`src/rtl/seg7_scan_capture_pkg.sv`:
```
// Shared constants for the seven-segment scan capture: glyph patterns, anode patterns,
// FSM encodings, digit slot indices and the BCD-to-binary helper.
package seg7_scan_capture_pkg;

  // Lit-segment patterns, bit6..0 = a,b,c,d,e,f,g (before display polarity)
  localparam logic [6:0] GLYPH_0     = 7'h7E;
  localparam logic [6:0] GLYPH_1     = 7'h30;
  localparam logic [6:0] GLYPH_2     = 7'h6D;
  localparam logic [6:0] GLYPH_3     = 7'h79;
  localparam logic [6:0] GLYPH_4     = 7'h33;
  localparam logic [6:0] GLYPH_5     = 7'h5B;
  localparam logic [6:0] GLYPH_6     = 7'h5F;
  localparam logic [6:0] GLYPH_7     = 7'h70;
  localparam logic [6:0] GLYPH_8     = 7'h7F;
  localparam logic [6:0] GLYPH_9     = 7'h7B;
  localparam logic [6:0] GLYPH_9_ALT = 7'h73;

  localparam logic [3:0] AN_UNIT     = 4'b0111;
  localparam logic [3:0] AN_TEN      = 4'b1011;
  localparam logic [3:0] AN_HUNDRED  = 4'b1101;
  localparam logic [3:0] AN_THOUSAND = 4'b1110;
  localparam logic [3:0] AN_BLANK    = 4'b1111;

  localparam logic [1:0] StIdle   = 2'd0;
  localparam logic [1:0] StSettle = 2'd1;
  localparam logic [1:0] StHold   = 2'd2;

  localparam logic [1:0] SLOT_UNIT     = 2'd0;
  localparam logic [1:0] SLOT_TEN      = 2'd1;
  localparam logic [1:0] SLOT_HUNDRED  = 2'd2;
  localparam logic [1:0] SLOT_THOUSAND = 2'd3;

  function automatic logic [13:0] bcd_to_bin(input logic [15:0] bcd);
    logic [13:0] th, hu, te, un;
    th = {10'd0, bcd[15:12]};
    hu = {10'd0, bcd[11:8]};
    te = {10'd0, bcd[7:4]};
    un = {10'd0, bcd[3:0]};
    return th * 14'd1000 + hu * 14'd100 + te * 14'd10 + un;
  endfunction

endpackage

```
`src/rtl/seg7_scan_capture_glyph_decode.sv`:
```
// Combinational glyph decoder: 7-bit lit-segment pattern -> {valid, bcd}.
module seg7_scan_capture_glyph_decode
  import seg7_scan_capture_pkg::*;
(
  input  logic [6:0] lit_i,
  output logic       valid_o,
  output logic [3:0] bcd_o
);

  always_comb begin
    valid_o = 1'b1;
    bcd_o   = 4'd0;
    case (lit_i)
      GLYPH_0:              bcd_o = 4'd0;
      GLYPH_1:              bcd_o = 4'd1;
      GLYPH_2:              bcd_o = 4'd2;
      GLYPH_3:              bcd_o = 4'd3;
      GLYPH_4:              bcd_o = 4'd4;
      GLYPH_5:              bcd_o = 4'd5;
      GLYPH_6:              bcd_o = 4'd6;
      GLYPH_7:              bcd_o = 4'd7;
      GLYPH_8:              bcd_o = 4'd8;
      GLYPH_9, GLYPH_9_ALT: bcd_o = 4'd9;
      default:              valid_o = 1'b0;
    endcase
  end

endmodule

```
`src/rtl/seg7_scan_capture.sv`:
```
// Multiplexed 4-digit seven-segment bus reader: settles, decodes and frames digits into BCD/binary.
// Optional watchdog (stale_o) built when SCAN_WATCHDOG_EN is defined.
module seg7_scan_capture
  import seg7_scan_capture_pkg::*;
#(
  parameter int unsigned SETTLE_CYCLES  = 1000,
  parameter int unsigned TIMEOUT_CYCLES = 1000000,
  parameter bit          SEG_ACTIVE_LOW = 1'b1,
  parameter int unsigned CNT_W          = 20
) (
  input  logic        clk_i,
  input  logic        rst_ni,
  input  logic [3:0]  anode_select_i,
  input  logic [6:0]  seven_seg_i,
  output logic [15:0] digits_bcd_o,
  output logic [13:0] value_bin_o,
  output logic        frame_valid_o,
  output logic        code_err_o,
  output logic        anode_err_o,
  output logic        stale_o
);

  localparam logic [CNT_W-1:0] SettleLast = CNT_W'(SETTLE_CYCLES - 1);

  logic [3:0]       an_s1_q, an_s2_q, an_prev_q;
  logic [6:0]       seg_s1_q, seg_s2_q, seg_prev_q;
  logic [1:0]       state_q, state_d;
  logic [CNT_W-1:0] cnt_q, cnt_d;
  logic [15:0]      shadow_q, shadow_d, digits_q, digits_d;
  logic [13:0]      value_q, value_d;
  logic [3:0]       mask_q, mask_d;
  logic             frame_q, frame_d, code_err_q, code_err_d, anode_err_q, anode_err_d;
  logic             chg, eval, slot_ok, glyph_valid, capture, wd_fire;
  logic [1:0]       slot;
  logic [3:0]       glyph_bcd;
  logic [6:0]       lit;

  always_ff @(posedge clk_i or negedge rst_ni) begin
    if (!rst_ni) begin
      an_s1_q    <= AN_BLANK;
      an_s2_q    <= AN_BLANK;
      an_prev_q  <= AN_BLANK;
      seg_s1_q   <= '0;
      seg_s2_q   <= '0;
      seg_prev_q <= '0;
    end else begin
      an_s1_q    <= anode_select_i;
      an_s2_q    <= an_s1_q;
      an_prev_q  <= an_s2_q;
      seg_s1_q   <= seven_seg_i;
      seg_s2_q   <= seg_s1_q;
      seg_prev_q <= seg_s2_q;
    end
  end

  assign chg = (an_s2_q != an_prev_q) || (seg_s2_q != seg_prev_q);
  assign lit = SEG_ACTIVE_LOW ? ~seg_s2_q : seg_s2_q;

  seg7_scan_capture_glyph_decode u_glyph_decode (
    .lit_i   (lit),
    .valid_o (glyph_valid),
    .bcd_o   (glyph_bcd)
  );

  always_comb begin
    slot_ok = 1'b1;
    slot    = SLOT_UNIT;
    case (an_s2_q)
      AN_UNIT:     slot = SLOT_UNIT;
      AN_TEN:      slot = SLOT_TEN;
      AN_HUNDRED:  slot = SLOT_HUNDRED;
      AN_THOUSAND: slot = SLOT_THOUSAND;
      default:     slot_ok = 1'b0;
    endcase
  end

  always_comb begin
    state_d = state_q;
    cnt_d   = cnt_q;
    eval    = 1'b0;
    case (state_q)
      StIdle: begin
        if (an_s2_q != AN_BLANK) begin
          state_d = StSettle;
          cnt_d   = '0;
        end
      end
      StSettle: begin
        // A change always restarts settling, even on the cycle the limit is reached
        if (an_s2_q == AN_BLANK) begin
          state_d = StIdle;
        end else if (chg) begin
          cnt_d = '0;
        end else if (cnt_q == SettleLast) begin
          eval    = 1'b1;
          state_d = StHold;
        end else begin
          cnt_d = cnt_q + CNT_W'(1);
        end
      end
      StHold: begin
        if (an_s2_q != an_prev_q) begin
          cnt_d   = '0;
          state_d = (an_s2_q == AN_BLANK) ? StIdle : StSettle;
        end
      end
      default: state_d = StIdle;
    endcase
  end

  assign capture     = eval && slot_ok && glyph_valid;
  assign anode_err_d = eval && !slot_ok;
  assign code_err_d  = eval && slot_ok && !glyph_valid;

  always_comb begin
    mask_d   = mask_q;
    shadow_d = shadow_q;
    digits_d = digits_q;
    value_d  = value_q;
    frame_d  = 1'b0;
    if (mask_q == 4'b1111) begin
      frame_d  = 1'b1;
      digits_d = shadow_q;
      value_d  = bcd_to_bin(shadow_q);
      mask_d   = '0;
    end
    if (wd_fire || code_err_d) begin
      mask_d = '0;
    end
    if (capture) begin
      shadow_d[{slot, 2'b00} +: 4] = glyph_bcd;
      mask_d[slot]                 = 1'b1;
    end
  end

  always_ff @(posedge clk_i or negedge rst_ni) begin
    if (!rst_ni) begin
      state_q     <= StIdle;
      cnt_q       <= '0;
      shadow_q    <= '0;
      mask_q      <= '0;
      digits_q    <= '0;
      value_q     <= '0;
      frame_q     <= 1'b0;
      code_err_q  <= 1'b0;
      anode_err_q <= 1'b0;
    end else begin
      state_q     <= state_d;
      cnt_q       <= cnt_d;
      shadow_q    <= shadow_d;
      mask_q      <= mask_d;
      digits_q    <= digits_d;
      value_q     <= value_d;
      frame_q     <= frame_d;
      code_err_q  <= code_err_d;
      anode_err_q <= anode_err_d;
    end
  end

`ifdef SCAN_WATCHDOG_EN
  localparam logic [CNT_W-1:0] TimeoutLast = CNT_W'(TIMEOUT_CYCLES - 1);

  logic [CNT_W-1:0] wd_q, wd_d;
  logic             stale_q, stale_d;

  // Counter saturates at the limit so the mask stays cleared until a capture rearms it
  always_comb begin
    wd_fire = !capture && (wd_q == TimeoutLast);
    wd_d    = capture ? '0 : (wd_fire ? wd_q : wd_q + CNT_W'(1));
    stale_d = capture ? 1'b0 : (wd_fire ? 1'b1 : stale_q);
  end

  always_ff @(posedge clk_i or negedge rst_ni) begin
    if (!rst_ni) begin
      wd_q    <= '0;
      stale_q <= 1'b0;
    end else begin
      wd_q    <= wd_d;
      stale_q <= stale_d;
    end
  end

  assign stale_o = stale_q;
`else
  assign wd_fire = 1'b0;
  assign stale_o = 1'b0;
`endif

  assign digits_bcd_o  = digits_q;
  assign value_bin_o   = value_q;
  assign frame_valid_o = frame_q;
  assign code_err_o    = code_err_q;
  assign anode_err_o   = anode_err_q;

endmodule

```
`config.mk`:
```
export PLATFORM = ihp-sg13g2
export DESIGN_NAME = seg7_scan_capture
export DESIGN_NICKNAME = d
export VERILOG_FILES = /design/src/rtl/seg7_scan_capture_pkg.sv /design/src/rtl/seg7_scan_capture_glyph_decode.sv /design/src/rtl/seg7_scan_capture.sv
export SDC_FILE = /design/constraint.sdc
export NUM_CORES = 1
export LEC_CHECK = 0
export BUFFER_PORTS_ARGS = -buffer_cell sg13g2_buf_2
export CAP_MARGIN = 20
export CELL_PAD_IN_SITES_DETAIL_PLACEMENT = 0
export CELL_PAD_IN_SITES_GLOBAL_PLACEMENT = 1
export CORE_MARGIN = 20
export CORE_UTILIZATION = 49
export CTS_CLUSTER_DIAMETER = 30
export DETAILED_ROUTE_END_ITERATION = 7
export PLACE_DENSITY = 0.86
export SLEW_MARGIN = 20
export SYNTH_ARGS = -nofsm -noshare
export SYNTH_HDL_FRONTEND = slang
export SYNTH_SLANG_ARGS = --single-unit
```
`constraint.sdc`:
```
create_clock -name clk_i -period 2.3 [get_ports clk_i]
set_clock_uncertainty 0.1 [all_clocks]
set_input_delay 0 -clock clk_i [delete_from_list [all_inputs] [get_ports clk_i]]
set_output_delay 0 -clock clk_i [all_outputs]
set_load 0.05 [all_outputs]
```
`ihp-sg13g2_excerpts/config.mk`:
```
# From ihp-sg13g2/config.mk (excerpt)
# A value set with ?= is a default, which the design's own settings replace.
export DONT_USE_CELLS += \
sg13g2_lgcp_1 \
sg13g2_sighold \
sg13g2_slgcp_1 \
sg13g2_dfrbp_2
export IO_PLACER_V ?= Metal2
export IO_PLACER_H ?= Metal3
export MIN_ROUTING_LAYER    ?= Metal2
export MAX_ROUTING_LAYER    ?= Metal5
```
`ihp-sg13g2_excerpts/tech.lef`:
```
# From ihp-sg13g2/lef/sg13g2_tech.lef (excerpt)
LAYER Metal2
  TYPE ROUTING ;
  DIRECTION VERTICAL ;
  PITCH 0.48 ;
  WIDTH 0.20 ;
END Metal2
LAYER Metal3
  TYPE ROUTING ;
  DIRECTION HORIZONTAL ;
  PITCH 0.42 ;
  WIDTH 0.20 ;
END Metal3
LAYER Metal4
  TYPE ROUTING ;
  DIRECTION VERTICAL ;
  PITCH 0.48 ;
  WIDTH 0.20 ;
END Metal4
LAYER Metal5
  TYPE ROUTING ;
  DIRECTION HORIZONTAL ;
  PITCH 0.42 ;
  WIDTH 0.20 ;
END Metal5
# From ihp-sg13g2/lef/sg13g2_stdcell.lef (excerpt)
SITE CoreSite
  CLASS CORE ;
  SIZE 0.48 BY 3.78 ;
END CoreSite
```
`ihp-sg13g2_excerpts/setRC.tcl`:
```
# From ihp-sg13g2/setRC.tcl (excerpt)
# Resistance in kohm and capacitance in pF, per um of wire. Final timing uses extracted values instead.
set_layer_rc -layer Metal2 -resistance 2.53519E-03 -capacitance 1.69121E-04
set_layer_rc -layer Metal3 -resistance 1.54329E-03 -capacitance 1.82832E-04
set_layer_rc -layer Metal4 -resistance 6.31424E-04 -capacitance 1.66454E-04
set_layer_rc -layer Metal5 -resistance 6.84051E-04 -capacitance 8.57431E-05
set_wire_rc -signal -resistance 2.07259E-03 -capacitance 1.73072E-04
set_wire_rc -clock -resistance 2.48603E-03 -capacitance 1.44812E-04
```
`ihp-sg13g2_excerpts/cells.lib`:
```
/* Excerpt of the cell library that the flow read, with its values unchanged. It holds, for a
   selection of cell families, the type with the most instances after synthesis. Some cells of the
   worst setup path after synthesis are included. Delay tables are given for some arcs of that path,
   cut to the rows and columns near its slews and loads. Of an arc's conditions, only those that set
   its delay on the path are kept. Further tables are examples, with their first few index points
   only. Everything else is left out. */
/* ihp-sg13g2/lib/sg13g2_stdcell_typ_1p20V_25C.lib */
library (sg13g2_stdcell_typ_1p20V_25C) {
  delay_model : table_lookup;
  capacitive_load_unit (1,pf);
  leakage_power_unit : "1pW";
  time_unit : "1ns";
  voltage_unit : "1V";
  input_threshold_pct_fall : 50;
  input_threshold_pct_rise : 50;
  nom_temperature : 25;
  nom_voltage : 1.2;
  output_threshold_pct_fall : 50;
  output_threshold_pct_rise : 50;
  slew_lower_threshold_pct_fall : 20;
  slew_lower_threshold_pct_rise : 20;
  slew_upper_threshold_pct_fall : 80;
  slew_upper_threshold_pct_rise : 80;
  operating_conditions (sg13g2_stdcell_typ_1p20V_25C) {
    process : 1;
    temperature : 25;
    voltage : 1.2;
  }
  power_lut_template (POWER_7x7ds1) {
    variable_1 : input_transition_time;
    variable_2 : total_output_net_capacitance;
  }
  lu_table_template (TIMING_DELAY_7x7ds1) {
    variable_1 : input_net_transition;
    variable_2 : total_output_net_capacitance;
  }
  power_lut_template (passive_POWER_7x1ds1) {
    variable_1 : input_transition_time;
  }
  cell (sg13g2_a221oi_1) {
    area : 14.5152;
    pin (Y) {
      direction : "output";
      function : "!((A1*A2)+(B1*B2)+C1)";
      timing () {
        related_pin : "B2";
        timing_sense : negative_unate;
        timing_type : combinational;
        when : "(A1 * !A2 * B1 * !C1)";
        cell_rise (TIMING_DELAY_7x7ds1) {
          index_1 ("0.0966, 0.174");
          index_2 ("0.001, 0.0234, 0.039");
          values ( \
            "0.136267, 0.33759, 0.475176", \
            "0.157489, 0.364341, 0.502094" \
          );
        }
      }
    }
    pin (A1) {
      direction : "input";
      capacitance : 0.00296655;
    }
    pin (A2) {
      direction : "input";
      capacitance : 0.00300247;
    }
    pin (B1) {
      direction : "input";
      capacitance : 0.00292453;
    }
    pin (B2) {
      direction : "input";
      capacitance : 0.00302059;
    }
    pin (C1) {
      direction : "input";
      capacitance : 0.0028559;
    }
  }
  cell (sg13g2_and4_2) {
    area : 16.3296;
    pin (X) {
      direction : "output";
      function : "(A*B*C*D)";
      timing () {
        related_pin : "D";
        timing_sense : positive_unate;
        timing_type : combinational;
        cell_fall (TIMING_DELAY_7x7ds1) {
          index_1 ("0.0966, 0.174");
          index_2 ("0.001, 0.0468");
          values ( \
            "0.129998, 0.198874", \
            "0.161638, 0.232133" \
          );
        }
      }
    }
    pin (A) {
      direction : "input";
      capacitance : 0.00237367;
    }
    pin (B) {
      direction : "input";
      capacitance : 0.00249258;
    }
    pin (C) {
      direction : "input";
      capacitance : 0.00249039;
    }
    pin (D) {
      direction : "input";
      capacitance : 0.0024971;
    }
  }
  cell (sg13g2_buf_16) {
    area : 45.36;
    pin (X) {
      direction : "output";
      function : "A";
      timing () {
        related_pin : "A";
        timing_sense : positive_unate;
        timing_type : combinational;
        cell_rise (TIMING_DELAY_7x7ds1) {
          index_1 ("0.0186, 0.0966");
          index_2 ("0.001, 0.3744");
          values ( \
            "0.0559696, 0.129942", \
            "0.09361, 0.168776" \
          );
        }
      }
    }
    pin (A) {
      direction : "input";
      capacitance : 0.0170499;
    }
  }
  cell (sg13g2_dfrbpq_1) {
    area : 48.9888;
    cell_leakage_power : 510.516;
    pin (Q) {
      direction : "output";
      function : "IQ";
    }
    pin (CLK) {
      direction : "input";
      capacitance : 0.00276968;
      internal_power () {
        rise_power (passive_POWER_7x1ds1) {
          index_1 ("0.0186, 0.0966, 0.174");
          values ( \
            "0.0110468, 0.0106605, 0.0106869" \
          );
        }
      }
    }
    pin (D) {
      direction : "input";
      capacitance : 0.00141962;
    }
    pin (RESET_B) {
      direction : "input";
      capacitance : 0.00508666;
    }
    ff (IQ,IQN) {
      clear : "RESET_B'";
      clocked_on : "CLK";
      next_state : "D";
    }
  }
  cell (sg13g2_nand2_1) {
    area : 7.2576;
    cell_leakage_power : 81.2456;
    pin (Y) {
      direction : "output";
      function : "!(A*B)";
    }
    pin (A) {
      direction : "input";
      capacitance : 0.00288593;
    }
    pin (B) {
      direction : "input";
      capacitance : 0.00297812;
    }
  }
  cell (sg13g2_nor2_1) {
    area : 7.2576;
    cell_leakage_power : 82.9235;
    pin (Y) {
      direction : "output";
      function : "!(A+B)";
    }
    pin (A) {
      direction : "input";
      capacitance : 0.00304068;
    }
    pin (B) {
      direction : "input";
      capacitance : 0.00291906;
    }
  }
  cell (sg13g2_o21ai_1) {
    area : 9.072;
    cell_leakage_power : 126.64;
    pin (Y) {
      direction : "output";
      function : "!((A1+A2)*B1)";
      timing () {
        related_pin : "A2";
        timing_sense : negative_unate;
        timing_type : combinational;
        cell_fall (TIMING_DELAY_7x7ds1) {
          index_1 ("0.0186, 0.0966, 0.174, 0.3294, 0.6408");
          index_2 ("0.001, 0.0234");
          values ( \
            "0.0393224, 0.133673", \
            "0.0625656, 0.168741", \
            "0.0752713, 0.197652", \
            "0.0903018, 0.244209", \
            "0.105905, 0.314431" \
          );
        }
      }
    }
    pin (A1) {
      direction : "input";
      capacitance : 0.00337155;
    }
    pin (A2) {
      direction : "input";
      capacitance : 0.0033406;
    }
    pin (B1) {
      direction : "input";
      capacitance : 0.00320963;
    }
  }
  cell (sg13g2_xnor2_1) {
    area : 14.5152;
    cell_leakage_power : 194.767;
    pin (Y) {
      direction : "output";
      function : "!(A^B)";
      timing () {
        related_pin : "A";
        timing_sense : positive_unate;
        timing_type : combinational;
        when : "B";
        cell_rise (TIMING_DELAY_7x7ds1) {
          index_1 ("0.0186, 0.0966, 0.174, 0.3294");
          index_2 ("0.001, 0.0234, 0.039");
          values ( \
            "0.0729248, 0.140903, 0.184162", \
            "0.10391, 0.172873, 0.216345", \
            "0.125105, 0.195179, 0.238819", \
            "0.155739, 0.228027, 0.271689" \
          );
        }
      }
      timing () {
        related_pin : "A";
        timing_sense : non_unate;
        timing_type : combinational;
        cell_rise (TIMING_DELAY_7x7ds1) {
          index_1 ("0.0186, 0.0966, 0.174, 0.3294");
          index_2 ("0.001, 0.0234");
          values ( \
            "0.0543961, 0.186415", \
            "0.0819378, 0.218583", \
            "0.0990472, 0.246367", \
            "0.12188, 0.295512" \
          );
        }
      }
      internal_power () {
        related_pin : "B";
        rise_power (POWER_7x7ds1) {
          index_1 ("0.0186, 0.0966, 0.174");
          index_2 ("0.001, 0.0234");
          values ( \
            "0.00795466, 0.0079216", \
            "0.00761747, 0.00777512", \
            "0.00762305, 0.00778906" \
          );
        }
      }
    }
    pin (A) {
      direction : "input";
      capacitance : 0.00562179;
    }
    pin (B) {
      direction : "input";
      capacitance : 0.00508831;
    }
  }
}
```
Use of the excerpt's cells after synthesis
Instances and area
  dfrbpq_1: number 107, total area 5241.8 µm²
  nand2_1: number 73, total area 529.8 µm²
  o21ai_1: number 61, total area 553.4 µm²
  xnor2_1: number 52, total area 754.8 µm²
  nor2_1: number 43, total area 312.1 µm²
  a221oi_1: number 3, total area 43.5 µm²
  buf_16: number 1, total area 45.4 µm²
  and4_2: number 1, total area 16.3 µm²
  types not in the excerpt (26): number 259, total area 2735.8 µm²
  total: number 600, total area 10232.9 µm²

Worst setup path after synthesis, arc by arc
No wires, ideal clock.
Start of the path
  path type: register -> register
  clock arrival at the launching flip-flop: 0.0000 ns
Arc by arc
  dfrbpq_1: arc CLK->Q, edges rise->rise, input slew 0.0000 ns, output load 0.0173 pF, arc delay 0.1948 ns, arrival at the output 0.1948 ns
  buf_16: arc A->X, edges rise->rise, input slew 0.0798 ns, output load 0.0266 pF, arc delay 0.0906 ns, arrival at the output 0.2855 ns
  xnor2_1: arc A->Y, edges rise->rise, input slew 0.0235 ns, output load 0.0117 pF, arc delay 0.1193 ns, arrival at the output 0.4048 ns
  xnor2_1: arc A->Y, edges rise->rise, input slew 0.1261 ns, output load 0.0058 pF, arc delay 0.1268 ns, arrival at the output 0.5317 ns
  nand3_1: arc C->Y, edges rise->fall, input slew 0.0892 ns, output load 0.0083 pF, arc delay 0.1260 ns, arrival at the output 0.6577 ns
  and4_2: arc D->X, edges fall->fall, input slew 0.1108 ns, output load 0.0094 pF, arc delay 0.1485 ns, arrival at the output 0.8062 ns
  o21ai_1: arc A1->Y, edges fall->rise, input slew 0.0347 ns, output load 0.0060 pF, arc delay 0.1080 ns, arrival at the output 0.9142 ns
  a22oi_1: arc A1->Y, edges rise->fall, input slew 0.1013 ns, output load 0.0119 pF, arc delay 0.1293 ns, arrival at the output 1.0434 ns
  a221oi_1: arc B2->Y, edges fall->rise, input slew 0.1034 ns, output load 0.0100 pF, arc delay 0.2196 ns, arrival at the output 1.2631 ns
  o21ai_1: arc A2->Y, edges rise->fall, input slew 0.1959 ns, output load 0.0036 pF, arc delay 0.0918 ns, arrival at the output 1.3549 ns
  buf_4: arc A->X, edges fall->fall, input slew 0.0600 ns, output load 0.0205 pF, arc delay 0.0960 ns, arrival at the output 1.4508 ns
  o21ai_1: arc A1->Y, edges fall->rise, input slew 0.0319 ns, output load 0.0051 pF, arc delay 0.1006 ns, arrival at the output 1.5514 ns
  xnor2_1: arc B->Y, edges rise->rise, input slew 0.0940 ns, output load 0.0035 pF, arc delay 0.1070 ns, arrival at the output 1.6584 ns
  o21ai_1: arc A2->Y, edges rise->fall, input slew 0.0712 ns, output load 0.0014 pF, arc delay 0.0570 ns, arrival at the output 1.7154 ns
At the end point
  arrival time: 1.7154 ns
  required time: 2.0736 ns
  setup slack: 0.3582 ns

==> flow_summary_export.csv <==
group,metric,value,unit
clock_tree,cts_root_buffer,"buf_8",
detailed_routing,dr.pass1.iters,4,
synthesis,mappedNetlistNets,613,
placement,dp_cells,651,
synthesis,synthTopCellsByArea,"dfrbpq_1, xnor2_1, o21ai_1",
layout,fill_cells,1054,
critical_path,rr_endpoint,"value_bin_o[11]",
floorplanning,fp.dieArea,34000,um2
detailed_routing,wire_per_inst,23.9,um
synthesis,synth_top_cell_by_area,"dfrbpq_1",
placement,gp_congestion,0.490,
critical_path,critical_path.cell_chain,"xor2_1 -> xnor2_1 -> a21o_1 -> nand4_1 -> nand3_1 -> o21ai_1 -> a221oi_1 -> o21ai_1 -> buf_1 -> o21ai_1 -> xnor2_1 -> o21ai_1",
worst_hold_path,hold_depth,2,
synthesis,syn_avg_cell_area,17.1,um2
layout,antenna_cells,0,
critical_path,rr_startpoint,"shadow_q[7]",
global_routing,antenna_found_initial,0,
critical_path,cp-end-kind,"flop",
sta,drv_fanout,1,
placement,hpwl,12200,um
floorplanning,dieHeight,185,um
floorplanning,ios,47,
layout,drive_gt1_share,9.86,%
pwr,p_leak,610,nW
worst_hold_path,hp-class,"input port to flop",
sta,hold_violations,0,
synthesis,synth_common_cells,"dfrbpq_1, nand2_1, o21ai_1, xnor2_1, nor2_1",
floorplanning,initial_core_util,50.8,%
global_routing,first_global_vias,4233,
detailed_routing,drc,0,
critical_path,worst_path_largest_cell_delay,0.26,ns
critical_path,crit_slowest_cell,"dfrbpq_1",
critical_path,critPathArrivalTime,2.28,ns
floorplanning,nWellTaps,0,
detailed_routing,ant_nets,0,
sta,final.min_clock_period,2.21,ns
synthesis,synth_cell_types,34,
floorplanning,rows,37,
layout,nets,700,
global_routing,grt_util_all_layers,6.64,%
sta,fin_setup_tns,0,ns
synthesis,syn_area,10200,um2
critical_path,worstSetupPathType,"flop to flop",
sta,worst_slew_pin_slew,0.617,ns
synthesis,synth_top_area_share,51.2,%
floorplanning,core-area,20100,um2
global_routing,grt_max_degree,17,
detailed_routing,metal3WireLength,6510,um
detailed_routing,wl_metal4,254,um
critical_path,cp_common_cell,"o21ai_1",
sta,fmax,453,MHz
clock_tree,cts_tree,"done",
clock_tree,clockBufferDepth,2,
floorplanning,die_w,185,um
job,maxCapViolCount,0,
placement,io_buffers,45,
clock_tree,clock-sinks,107,
critical_path,worstPathRequired,2.37,ns
synthesis,synth_warnings,1,
sta,relSlewSlack,75.4,%
layout,stdcell_count,690,
critical_path,r2r_cells,12,
global_routing,grt_pass1_wl,26600,um
pwr,power.total,4.21,mW
clock_tree,worstSkewPairLatency,0.30,ns
layout,syn_to_final_growth,12.8,%
detailed_routing,wl_metal2,9690,um
detailed_routing,wirelength,16500,um
synthesis,synth_seq_cells,107,
clock_tree,htreeDepth,4,
synthesis,netlist_instances,600,
pwr,vdd_ir_drop_max,14.6,mV
synthesis,yosysMostFrequentCell,"dfrbpq_1",
critical_path,crit_path_start_kind,"flop",
detailed_routing,via_per_inst,6.10,
detailed_routing,first_iter_violations,127,
critical_path,reg2reg_setup_slack,0.09,ns
clock_tree,numCtsBuffers,17,
critical_path,path_max_fanout,8,
sta,period_share,96.0,%
sta,finalSetupViolCount,0,
worst_hold_path,worstHoldStart,"seven_seg_i[0]",
sta,drv_slew,0,
status,violations,"max-fanout violations",
synthesis,synth_top_flop_cell,"dfrbpq_1",
clock_tree,clkSlewWorstSetupHoldPaths,0.03,ns
worst_hold_path,hold_end,"seg_s1_q[0]",
synthesis,seq_area_frac_synth,51.2,%
pwr,powerDensity,365,nW/um2
status,status,"finished, violations left",
detailed_routing,vias,4207,
global_routing,grt-ovfl-total,0,
[through the flow]
step / worst slack (ns) / hold WS, ns / cell area (um2) / utilization [%]
global route: -0.0183 / 0.0379 / 11500 / 57.3
CTS: 0.0887 / 0.0352 / 11500 / 57.2
global placement: 0.184 / -0.00800 / 10500 / 52.3
detailed placement: 0.122 / -0.00844 / 10500 / 52.3
floorplan: 0.358 / -0.0678 / 10200 / -
finish: 0.0931 / 0.0647 / 11500 / 57.3
[worst max-delay path, delay by kind of cell (launching register included)]
kind	cells	cell delay, ns
and+or+nand+nor	2	0.31
DFF	1	0.26
buffers and inverters	1	0.11
AOI/OAI and AO/OA	6	0.86
xor gates and xnor gates	3	0.44
[kinds of logic (layout without fill, tap and decap cells)]
kind of cell	Yosys count	count (layout)	share of synthesized area, %
flops	107	107	51.2
mux	18	18	3.19
compound gates	106	106	10.1
xor+xnor	74	74	10.5
simple gates	222	222	18.8
other cells	1	1	0.0709
buf+inv	72	162	6.13
[per-layer routing]
metal	up-vias	part of all wire (%)	GRT usage, %
Metal1	2260	-	-
Metal2	1886	59	18.6
Metal3	61	40	9.10
Metal4	0	1.5	0
Metal5	-	0	0
[where the power goes]
group | switching [mW] | internal [mW]
Combinational | 0.0540 | 0.0387
Clock | 0.535 | 1.05
Sequential | 0.0139 | 2.52
Total | 0.603 | 3.61
[placed cells by master, fill, tap and decap left out, types with 4 or more instances in the layout]
cell           synthesis  final
nand2_1               73     73
mux2_1                18     18
dlygate4sd3_1          0     12
xor2_1                22     22
nor2b_1               12     12
nand3b_1               5      5
buf_1                 27     53
nor2_1                43     43
nor4_1                 6      6
nand3_1               14     14
a22oi_1                9      9
dfrbpq_1             107    107
nand2b_1              11     11
buf_16                 1     16
buf_2                  8     46
and3_1                 5      5
or2_1                 10     10
a21o_1                 7      7
and4_1                 4      4
and2_1                 7      7
o21ai_1               61     61
nand4_1               12     12
a21oi_1               24     24
xnor2_1               52     52
nor3_1                14     14
inv_1                 28     33
[registers in the layout, indices dropped and copies added (netlist names)]
signal and count:
an_s1_q 4, an_prev_q 4, an_s2_q 4, seg_s1_q 7, value_bin_o 13, seg_s2_q 7
cnt_q 20, code_err_o 1, frame_valid_o 1, anode_err_o 1, digits_bcd_o 16, seg_prev_q 7
state_q 2, mask_q 4, shadow_q 16
[timing repair]
action	CTS	global route
setup endpoints to repair	0	3
resized for setup	0	0
setup buffers	0	5
hold buffers	12	0
hold endpoints to repair	14	0
[layout make-up]
cell class / count / area [um2] / area share, %
Clock buffer: 17 / 749 / 6.49
Clock inverter: 5 / 27.2 / 0.236
Inverter: 28 / 152 / 1.32
Multi-Input combinational cell: 420 / 4360 / 37.7
Sequential cell: 107 / 5240 / 45.4
Tie cell: 1 / 7.26 / 0.0629
Timing Repair Buffer: 112 / 1010 / 8.77
[how the worst max path moves through the flow]
stage	from	end	depth (start not counted)
floorplan	shadow_q[12]	value_bin_o[11]	13
global placement	shadow_q[12]	value_bin_o[11]	11
detailed placement	shadow_q[8]	value_bin_o[11]	12
CTS	shadow_q[4]	value_bin_o[12]	11
global route	shadow_q[8]	value_bin_o[13]	12
finish	shadow_q[7]	value_bin_o[11]	12
Power figures use the tool's default switching activity.
